[src/rtl/pipelined_multiplier.sv]
// Unsigned DATA_LEN x DATA_LEN multiplier returning the low DATA_LEN bits of the product,
// delayed by PIPELINE_STAGE-1 register stages behind a combinational product stage.
module pipelined_multiplier #(
    parameter int DATA_LEN       = 32,
    parameter int PIPELINE_STAGE = 2
) (
    input  logic                clk,
    input  logic                reset,
    input  logic [DATA_LEN-1:0] a,
    input  logic [DATA_LEN-1:0] b,
    output logic [DATA_LEN-1:0] result
);

    // Context width is DATA_LEN, so the upper half of the product is never formed.
    logic [DATA_LEN-1:0] w_product;
    assign w_product = a * b;

    generate
        if (PIPELINE_STAGE <= 1) begin : g_comb
            // Depth 1 has no state: clock and reset are intentionally unused.
            logic w_unused_clk_rst;
            assign w_unused_clk_rst = clk ^ reset;
            assign result           = w_product;
        end else begin : g_pipe
            localparam int NREG = PIPELINE_STAGE - 1;

            logic [NREG-1:0][DATA_LEN-1:0] r_stage;

            always_ff @(posedge clk or negedge reset) begin
                if (!reset) begin
                    r_stage <= '0;
                end else begin
                    r_stage[0] <= w_product;
                    for (int i = 1; i < NREG; i++) begin
                        r_stage[i] <= r_stage[i-1];
                    end
                end
            end

            assign result = r_stage[NREG-1];
        end
    endgenerate

endmodule

[config.mk]
export PLATFORM = ihp-sg13g2
export DESIGN_NAME = pipelined_multiplier
export DESIGN_NICKNAME = d
export VERILOG_FILES = /design/src/rtl/pipelined_multiplier.sv
export SDC_FILE = /design/constraint.sdc
export NUM_CORES = 1
export LEC_CHECK = 0
export BUFFER_PORTS_ARGS = -buffer_cell sg13g2_buf_2
export CORE_MARGIN = 24
export CORE_UTILIZATION = 46
export CTS_CLUSTER_DIAMETER = 150
export DETAILED_ROUTE_END_ITERATION = 10
export PLACE_DENSITY = 0.59
export SLEW_MARGIN = 20
export SYNTH_ARGS = -nofsm -noshare
export SYNTH_HDL_FRONTEND = slang
export SYNTH_SLANG_ARGS = --single-unit
export TNS_END_PERCENT = 20
[constraint.sdc]
create_clock -name clk -period 8.26 [get_ports clk]
set_clock_uncertainty 0.1 [all_clocks]
set_input_delay 1.652 -clock clk [delete_from_list [all_inputs] [get_ports clk]]
set_output_delay 1.652 -clock clk [all_outputs]
set_load 0.05 [all_outputs]
; ---- Word-level counts from Yosys, hierarchy flattened
; Cells that the tools add are included.
[op_classes]
multipliers = 1
[op_table]
columns = op, n
row1 = $mul A32 B32 Y32, 1
[totals]
regBits = 32
inputBits = 66
output_inout_bits = 32
word_cells = 2

; ---- Logic depth before layout (Yosys ltp)
; Gate-level depths: netlist of run 1.
[logic_depth]
word_depth = 1
depth_mapped = 32

; ---- Worst setup path after synthesis of run 1
; Ideal clock, no wire load.
[synth_path]
path_kind = input -> register
start = in b[3]
end = reg g_pipe.r_stage, in the netlist result[31]
setup_time_ps = 125
arrival_time_ps = 5062
t_required_ps = 8035
setup_slack_ps = 2973
cell_stages = 27
path_buffers = 4
path_cell_list = buf_8 > buf_16 > buf_8 > nand4_1 > a21oi_2 > xnor2_1 > xnor2_1 > xor2_1 > xnor2_1 > mux2_1 > a221oi_1 > and3_2 > buf_4 > xnor2_1 > xor2_1 > a22oi_1 > a22oi_1 > a21o_1 > o21ai_1 > a221oi_1 > a21oi_2 > a221oi_1 > nor2_1 > o21ai_1 > o21ai_1 > a21oi_2 > xnor2_1
[synth_between]
elab_chain_cells = 1
[synth_lines]
columns = item, line
row1 = from (decl), 10  ; input logic [DATA_LEN-1:0] b,
row2 = $mul A32 B32 Y32, 16  ; assign w_product = a * b;
row3 = via w_product[31], 15  ; logic [DATA_LEN-1:0] w_product;
row4 = "to (signal, indexed assignment)", 35  ; r_stage[i] <= r_stage[i-1];
row5 = to (decl), 27  ; logic [NREG-1:0][DATA_LEN-1:0] r_stage;
; The timed path passes the listed nets, and every way through them passes these cells.

; ---- Worst setup path in the final report of run 1
; Ends and elaborated chain as after synthesis.

==> impl_metrics.json, run 1 <==
{
  "run_status": "finished clean",
  "syn_nets": 3791,
  "io_buffer_count": 97,
  "synthFlopType": "dfrbpq_1",
  "syn_area_um2": 40700,
  "end_kind": "flip-flop",
  "antenna_found_initial": 0,
  "finalSetupViolations": 0,
  "timing.fmax_mhz": 160,
  "floorplan.initialDensity_pct": 46.5,
  "fill_cells": 5837,
  "ctsRootBufferMaster": "buf_16",
  "drt-total-wl_mm": 86.7,
  "yosysMostFrequentCell": "nand2_1",
  "grt_max_degree": 9,
  "rows": 78,
  "diodes": 0,
  "path_delay_family": "compound AO/OA/AOI/OAI gates",
  "place_area_um2": 38900,
  "register_area_um2": 1570,
  "critPathBufInv": 4,
  "crit_cells": 27,
  "worst_path_most_repeated_cell": "xnor2_1",
  "synth_cells": 3725,
  "yosys_warnings": 1,
  "grt_pass1_vias": 21900,
  "fp.dieH_um": 345,
  "drtIter0Drc": 1030,
  "die_area_um2": 119000,
  "synth_top_area_cell": "xnor2_1",
  "hold_buffers": 0,
  "clock-sinks": 32,
  "multi_input_area_um2": 34400,
  "gp_congestion": 0.473,
  "final_nets": 3790,
  "drc": 0,
  "cts-buffers-inserted": 9,
  "die_width_um": 345,
  "critical_path.max_fanout": 8,
  "critical_path.endpoint": "result[31]",
  "detailed_place_hpwl_mm": 74.8,
  "area_growth_pct": -3.47,
  "overflow": 0,
  "core_um2": 87600,
  "finalSetupTns_ns": 0,
  "drv_cap": 0,
  "final_area_um2": 39300,
  "min_path_type": "input pin to async pin",
  "maxSlewViolCount": 0,
  "drv_fanout": 0,
  "fin_crit_sh_pct": 75.6,
  "grtUsageTotal_pct": 9.29,
  "final_hold_viol_count": 0,
  "avgRoutedWirePerCell_um": 23.3,
  "timing.hold.ws_ns": 1.58,
  "rsz0062_at_grt": "false",
  "first_pass_iters": 5,
  "largest_register_ffs": 32,
  "synthDistinctLibCells": 34,
  "fin_crit_ns": 6.25,
  "cts_setup_buffers": 0,
  "critical_path_arrival_ns": 6.19,
  "path_clk_slew_ns": 0.02,
  "ys_top_cells_by_area": "xnor2_1 (25%), nand2_1 (13%), o21ai_1 (7.5%), xor2_1 (7.4%), a21oi_1 (4.4%)",
  "critical_path.startpoint": "b[3]",
  "seq_area_frac_synth_pct": 3.85,
  "slowest_stage": "a221oi_1",
  "vias": 22400,
  "tapCellCount": 0,
  "slowest_delay_ns": 0.27,
  "critical_path_class": "input pin to flip-flop",
  "grt_pass1_wl_mm": 135,
  "worstPathRequired_ns": 8.21,
  "cts_resized": 0,
  "ctsLongestPathBuffers": 2,
  "ios": 98,
  "ant_nets": 0,
  "routed_via_density": 6.03,
  "drive_gt1_share_pct": 3.73,
  "cts_tree": "built",
  "ys_ff_latch": 32,
  "synthTopCellsByCount": "nand2_1 (750), xnor2_1 (712), o21ai_1 (335)",
  "critPathLaunchType": "input pin",
  "slew_headroom_pct": 80.9,
  "syn_area_per_cell_um2": 10.9,
  "synth_top_area_share_pct": 25.4,
  "worst_pin_slew_ns": 0.480,
  "cts.htree.levels": 3
}
==> layer usage <==
| metal | GRT usage [%] | part of all wire, % | vias to the layer above | routed length [um] |
|---|---|---|---|---|
| Metal5 | 0 | 0.038 | - | 33 |
| Metal4 | 0 | 2.2 | 4 | 1940 |
| Metal3 | 16.5 | 47 | 337 | 41100 |
| Metal2 | 21.1 | 50 | 9939 | 43600 |
| Metal1 | - | - | 12200 | - |
==> logic make-up after synthesis <==
group                  count (synthesis)  synth area share, %
multiplexers                          17                0.758
AND/OR/NAND/NOR                     1616                 33.0
AO/OA/AOI/OAI                        737                 18.0
XOR/XNOR                             919                 32.8
buffers and inverters                404                 11.6
flip-flops                            32                 3.85
==> worst min-delay path by stage <==
stage                       endpoint  depth (start not counted)   from
after floorplan            result[0]                          0  reset
after global placement    result[23]                          1  reset
after detailed placement  result[23]                          1  reset
after CTS                 result[23]                          1  reset
after global routing      result[23]                          1  reset
final                     result[23]                          1  reset
==> stage by stage <==
step	worst slack [ns]	utilization, %	std cells
floorplan	2.97	-	3725
global placement	1.84	44.4	3713
detailed placement	1.78	44.4	3713
CTS	1.98	44.8	3722
global route	1.54	44.8	3722
finish	2.01	44.8	3722
==> layout make-up <==
type	count	share of cell area, %
sequential	32	3.99
multi-input combinational	3289	87.6
inverter	76	1.05
clock buffer	9	1.04
timing repair buffer	316	6.29
==> cell usage in the layout (no fill, tap or decap), types with 6 or more instances in the layout <==
cell type	instances
a221oi_1	34
buf_2	97
nand3b_1	15
a21o_1	75
nor2b_1	36
a22oi_1	88
buf_16	9
a21oi_1	199
nor2_1	244
and3_1	18
nand3_1	74
or4_1	10
and4_1	13
mux2_1	17
xor2_1	207
or2_1	110
o21ai_1	335
nor4_1	18
nand2_1	750
a21oi_2	6
nor3_1	35
or3_1	15
inv_1	76
xnor2_1	712
and2_1	113
nand4_1	80
buf_1	219
nand2b_1	58
nand2_2	18
dfrbpq_1	32
Power of run 1 is not shown: default switching activity piles up to over one toggle a cycle in this logic, so the estimate is an artifact.
==> run 2: changes to the inputs <==
--- a/config.mk
+++ b/config.mk
@@ -5,12 +5,13 @@
 export SDC_FILE = /design/constraint.sdc
 export NUM_CORES = 1
 export LEC_CHECK = 0
+export ABC_AREA = 1
 export BUFFER_PORTS_ARGS = -buffer_cell sg13g2_buf_2
 export CORE_MARGIN = 24
 export CORE_UTILIZATION = 46
 export CTS_CLUSTER_DIAMETER = 150
 export DETAILED_ROUTE_END_ITERATION = 10
-export PLACE_DENSITY = 0.59
+export PLACE_DENSITY = 0.61
 export SLEW_MARGIN = 20
 export SYNTH_ARGS = -nofsm -noshare
 export SYNTH_HDL_FRONTEND = slang
==> constraint.sdc (replaced) <==
create_clock -name clk -period 5.6 [get_ports clk]
set_clock_uncertainty 0.1 [all_clocks]
set_input_delay 1.12 -clock clk [delete_from_list [all_inputs] [get_ports clk]]
set_output_delay 1.12 -clock clk [all_outputs]
set_load 0.05 [all_outputs]
==> run 2 against run 1 <==
Net effect: wire length shrank 18%; core utilization grew 1.6 points; worst setup slack lost 1.6 ns; global-route usage shrank 0.65 points; design area shrank 9.2%; count of clock-buffer cells in the layout is the same; first-iteration DRC count shrank 29%; die area shrank 11%; worst hold slack lost 0.43 ns; critical path type unchanged; highest routed layer is now Metal4.
==> impl_metrics.json, run 2 <==
{
  "layout_commonest_cell": "nand2_1",
  "grt_pass1_wl_mm": 112,
  "avgRoutedWirePerCell_um": 19.7,
  "synth_top_area_cell": "xnor2_1",
  "ys_ff_latch": 32,
  "wl_metal2_mm": 35.5,
  "die_area_um2": 107000,
  "run_status": "finished clean",
  "register_area_um2": 1570,
  "ctsLongestPathBuffers": 2,
  "critical_path.max_fanout": 8,
  "ys_top_cells_by_area": "xnor2_1 (18%), nand2_1 (17%), xor2_1 (17%), a21oi_1 (6.3%), inv_1 (5.8%)",
  "finalSetupViolations": 0,
  "drc": 0,
  "syn_nets": 3554,
  "dr_wl_metal4_mm": 1.06,
  "yosysMostFrequentCell": "nand2_1",
  "cts-buffers-inserted": 9,
  "rsz0062_at_grt": "false",
  "drv_cap": 0,
  "worst_pin_slew_ns": 0.279,
  "gp_congestion": 0.498,
  "final_hold_viol_count": 0,
  "synth_cells": 3488,
  "fin_crit_ns": 5.15,
  "grt_pass1_vias": 19100,
  "slowest_delay_ns": 0.23,
  "grt_max_degree": 9,
  "detailed_place_hpwl_mm": 62.5,
  "synthTopCellsByCount": "nand2_1 (851), xnor2_1 (434), xor2_1 (407)",
  "synthDistinctLibCells": 30,
  "critical_path_arrival_ns": 5.11,
  "ios": 98,
  "slowest_stage": "buf_1",
  "floorplan.initialDensity_pct": 46.4,
  "synth_top_area_share_pct": 17.7,
  "rows": 73,
  "syn_area_per_cell_um2": 10.2,
  "die_width_um": 326,
  "final_nets": 3654,
  "critical_path_class": "input pin to flip-flop",
  "slew_headroom_pct": 88.9,
  "io_buffer_count": 97,
  "drive_gt1_share_pct": 7.00,
  "core_um2": 76800,
  "synthFlopType": "dfrbpq_1",
  "ant_nets": 0,
  "worst_path_most_repeated_cell": "xor2_1",
  "multi_input_area_um2": 29700,
  "overflow": 0,
  "topRoutingLayerUsed": "Metal4",
  "drt-total-wl_mm": 70.7,
  "worstPathRequired_ns": 5.56,
  "maxSlewViolCount": 0,
  "mostFrequentLayoutCells": "nand2_1 (851), xnor2_1 (434), xor2_1 (407), inv_1 (381), nor2_1 (260)",
  "first_pass_iters": 5,
  "routed-wl-metal3_mm": 34.1,
  "largest_register_ffs": 32,
  "critPathLaunchType": "input pin",
  "antenna_found_initial": 0,
  "cts.htree.levels": 3,
  "drv_fanout": 0,
  "timing.fmax_mhz": 194,
  "diodes": 0,
  "fin_crit_sh_pct": 92.0,
  "yosys_warnings": 1,
  "area_growth_pct": -0.0000897,
  "clock-sinks": 32,
  "vias": 19100,
  "tapCellCount": 0,
  "drtIter0Drc": 733,
  "end_kind": "flip-flop",
  "fill_cells": 5167,
  "syn_area_um2": 35700,
  "path_clk_slew_ns": 0.02,
  "cts_tree": "built",
  "finalSetupTns_ns": 0,
  "ctsRootBufferMaster": "buf_16",
  "seq_area_frac_synth_pct": 4.40,
  "grtUsageTotal_pct": 8.64,
  "fp.dieH_um": 326,
  "cts_resized": 0,
  "min_path_type": "input pin to async pin",
  "routed_via_density": 5.32
}
run 2: through the flow:
step	setup WS [ns]	area, um^2	hold slack [ns]	std cells	util (%)
floorplan	1.07	35700	1.12	3488	-
global placement	0.370	35200	1.30	3576	45.9
detailed placement	0.317	35200	1.30	3576	45.9
CTS	0.521	35600	1.11	3585	46.4
global route	0.0752	35700	1.13	3586	46.4
finish	0.449	35700	1.15	3586	46.4
run 2: worst max path at each step:
stage | to | cells after the start | slack, ns | from
3_3_place_gp | result[31] | 47 | 0.37 | a[6]
6_report | result[31] | 33 | 0.45 | b[3]
4_1_cts | result[31] | 33 | 0.52 | b[3]
3_5_place_dp | result[31] | 46 | 0.32 | a[4]
5_1_grt | result[31] | 44 | 0.08 | a[2]
2_1_floorplan | result[31] | 35 | 1.07 | a[7]
run 2: cell type report:
| type | instances | share of cell area, % |
|---|---|---|
| Inverter | 387 | 5.94 |
| Clock buffer | 9 | 1.14 |
| Timing Repair Buffer | 230 | 5.25 |
| Sequential cell | 32 | 4.40 |
| Multi-Input combinational cell | 2928 | 83.3 |
run 2: what timing repair did:
action	4_1_cts	5_1_grt
endpoints found under the setup margin	0	2
setup buffers	0	1
hold buffers	0	0
run 2: cells by family after synthesis:
group           share of synthesized area [%]
simple gates                             38.1
buf+inv                                  12.3
compound gates                           11.0
flops                                    4.40
xor+xnor                                 34.2
run 2: critical path, delay by kind of cell:
kind	cells	cell delay [ns]
xor gates and xnor gates	13	2.00
and+or+nand+nor	16	1.20
buffers and inverters	4	0.78
run 2: per-layer routing:
metal / global-route usage (%) / up-vias
Metal5: 0 / -
Metal4: 0 / 0
Metal3: 15.8 / 157
Metal2: 19.0 / 8126
Metal1: - / 10800
Power of run 2 is left out for the same reason.
==> run 3: changes to the inputs <==
--- a/config.mk
+++ b/config.mk
@@ -11,7 +11,7 @@
 export CORE_UTILIZATION = 46
 export CTS_CLUSTER_DIAMETER = 150
 export DETAILED_ROUTE_END_ITERATION = 10
-export PLACE_DENSITY = 0.61
+export PLACE_DENSITY = 0.59
 export SLEW_MARGIN = 20
 export SYNTH_ARGS = -nofsm -noshare
 export SYNTH_HDL_FRONTEND = slang
==> constraint.sdc (replaced) <==
create_clock -name clk -period 5.7 [get_ports clk]
set_clock_uncertainty 0.1 [all_clocks]
set_input_delay 1.14 -clock clk [delete_from_list [all_inputs] [get_ports clk]]
set_output_delay 1.14 -clock clk [all_outputs]
set_load 0.05 [all_outputs]
==> run 3 against run 2 <==
Net effect: worst hold slack got worse by 0.072 ns; critical path type unchanged; first-iteration DRC count decreased by 19%; sequential cell count unchanged; global-route usage decreased by 0.083 points; sequential share of layout area about the same; critical path depth unchanged; wire length decreased by 1.9%; die area unchanged.
==> impl_metrics.json, run 3 (synthesis gave the netlist of run 2 again) <==
{
  "run_status": "finished clean",
  "overflow": 0,
  "grt_max_degree": 9,
  "fin_crit_ns": 5.16,
  "path_clk_slew_ns": 0.02,
  "cts_tree": "built",
  "vias": 19100,
  "drv_cap": 0,
  "rsz0062_at_grt": "false",
  "core_um2": 76800,
  "routed_via_density": 5.34,
  "final_hold_viol_count": 0,
  "fill_cells": 5227,
  "end_kind": "flip-flop",
  "finalSetupViolations": 0,
  "ctsLongestPathBuffers": 2,
  "worst_path_most_repeated_cell": "xor2_1",
  "detailed_place_hpwl_mm": 61.0,
  "ant_nets": 0,
  "fin_cells": 3574,
  "antenna_found_initial": 0,
  "pre_cts_slack_ns": 0.357,
  "die_width_um": 326,
  "cts_setup_buffers": 0,
  "grtUsageTotal_pct": 8.56,
  "maxSlewViolCount": 0,
  "crit_cells": 33,
  "area_growth_pct": -0.295,
  "finalSetupTns_ns": 0,
  "register_area_um2": 1570,
  "drtIter0Drc": 597,
  "critPathLaunchType": "input pin",
  "largest_register_ffs": 32,
  "grt_pass1_wl_mm": 111,
  "timing.fmax_mhz": 194,
  "fp.dieH_um": 326,
  "fin_crit_sh_pct": 90.5,
  "diodes": 0,
  "slowest_delay_ns": 0.23,
  "first_pass_iters": 4,
  "cts.htree.levels": 3,
  "io_buffer_count": 97,
  "multi_input_area_um2": 29700,
  "hold_buffers": 0,
  "floorplan.initialDensity_pct": 46.4,
  "final_nets": 3642,
  "final_area_um2": 35600,
  "grt_pass1_vias": 19100,
  "drt-total-wl_mm": 69.3,
  "critPathBufInv": 4,
  "mostFrequentLayoutCells": "nand2_1 (851), xnor2_1 (434), xor2_1 (407), inv_1 (381), nor2_1 (260)",
  "ctsRootBufferMaster": "buf_16",
  "tapCellCount": 0,
  "die_area_um2": 107000,
  "cts_resized": 0,
  "worstPathRequired_ns": 5.67,
  "min_path_type": "input pin to async pin",
  "place_area_um2": 35100,
  "critical_path_class": "input pin to flip-flop",
  "drc": 0,
  "avgRoutedWirePerCell_um": 19.4,
  "critical_path.max_fanout": 8,
  "ios": 98,
  "cts-buffers-inserted": 9,
  "clock-sinks": 32,
  "drv_fanout": 0,
  "path_delay_family": "XOR/XNOR gates",
  "worst_pin_slew_ns": 0.263,
  "drive_gt1_share_pct": 6.91,
  "gp_congestion": 0.490,
  "rows": 73,
  "setup_ws_ns": 0.541,
  "placed_cells": 3565,
  "critical_path_arrival_ns": 5.13,
  "slew_headroom_pct": 89.5,
  "layout_commonest_cell": "nand2_1",
  "slowest_stage": "buf_1"
}
## run 3: cell types whose count changed in the layout (fill, tap and decap cells not counted)
cell / change
buf_1: -8
buf_2: -2
buf_4: -2
## run 3: final cells by class
cell class | count | area share [%]
Clock buffer | 9 | 1.15
Inverter | 387 | 5.95
Multi-Input combinational cell | 2928 | 83.5
Sequential cell | 32 | 4.41
Timing Repair Buffer | 218 | 4.97
## run 3: worst max-delay path by stage
stage | from | end
5_1_grt | a[6] | result[31]
4_1_cts | a[6] | result[31]
2_1_floorplan | a[7] | result[31]
3_3_place_gp | b[6] | result[31]
6_report | b[7] | result[31]
3_5_place_dp | b[7] | result[31]
## run 3: per-stage QoR
step	utilization [%]	hold slack [ns]
5_1_grt	46.3	1.02
2_1_floorplan	-	1.14
6_report	46.3	1.08
3_3_place_gp	45.8	1.27
4_1_cts	46.3	1.03
3_5_place_dp	45.8	1.27
## run 3: layer usage
layer | wire [um] | share of wire, % | up-vias | GRT usage, %
Metal1 | - | - | 10800 | -
Metal3 | 33300 | 48 | 194 | 15.5
Metal2 | 34700 | 50 | 8088 | 19.0
Metal5 | 19 | 0.027 | - | 0
Metal4 | 1320 | 1.9 | 2 | 0
Power of run 3 is left out for the same reason.
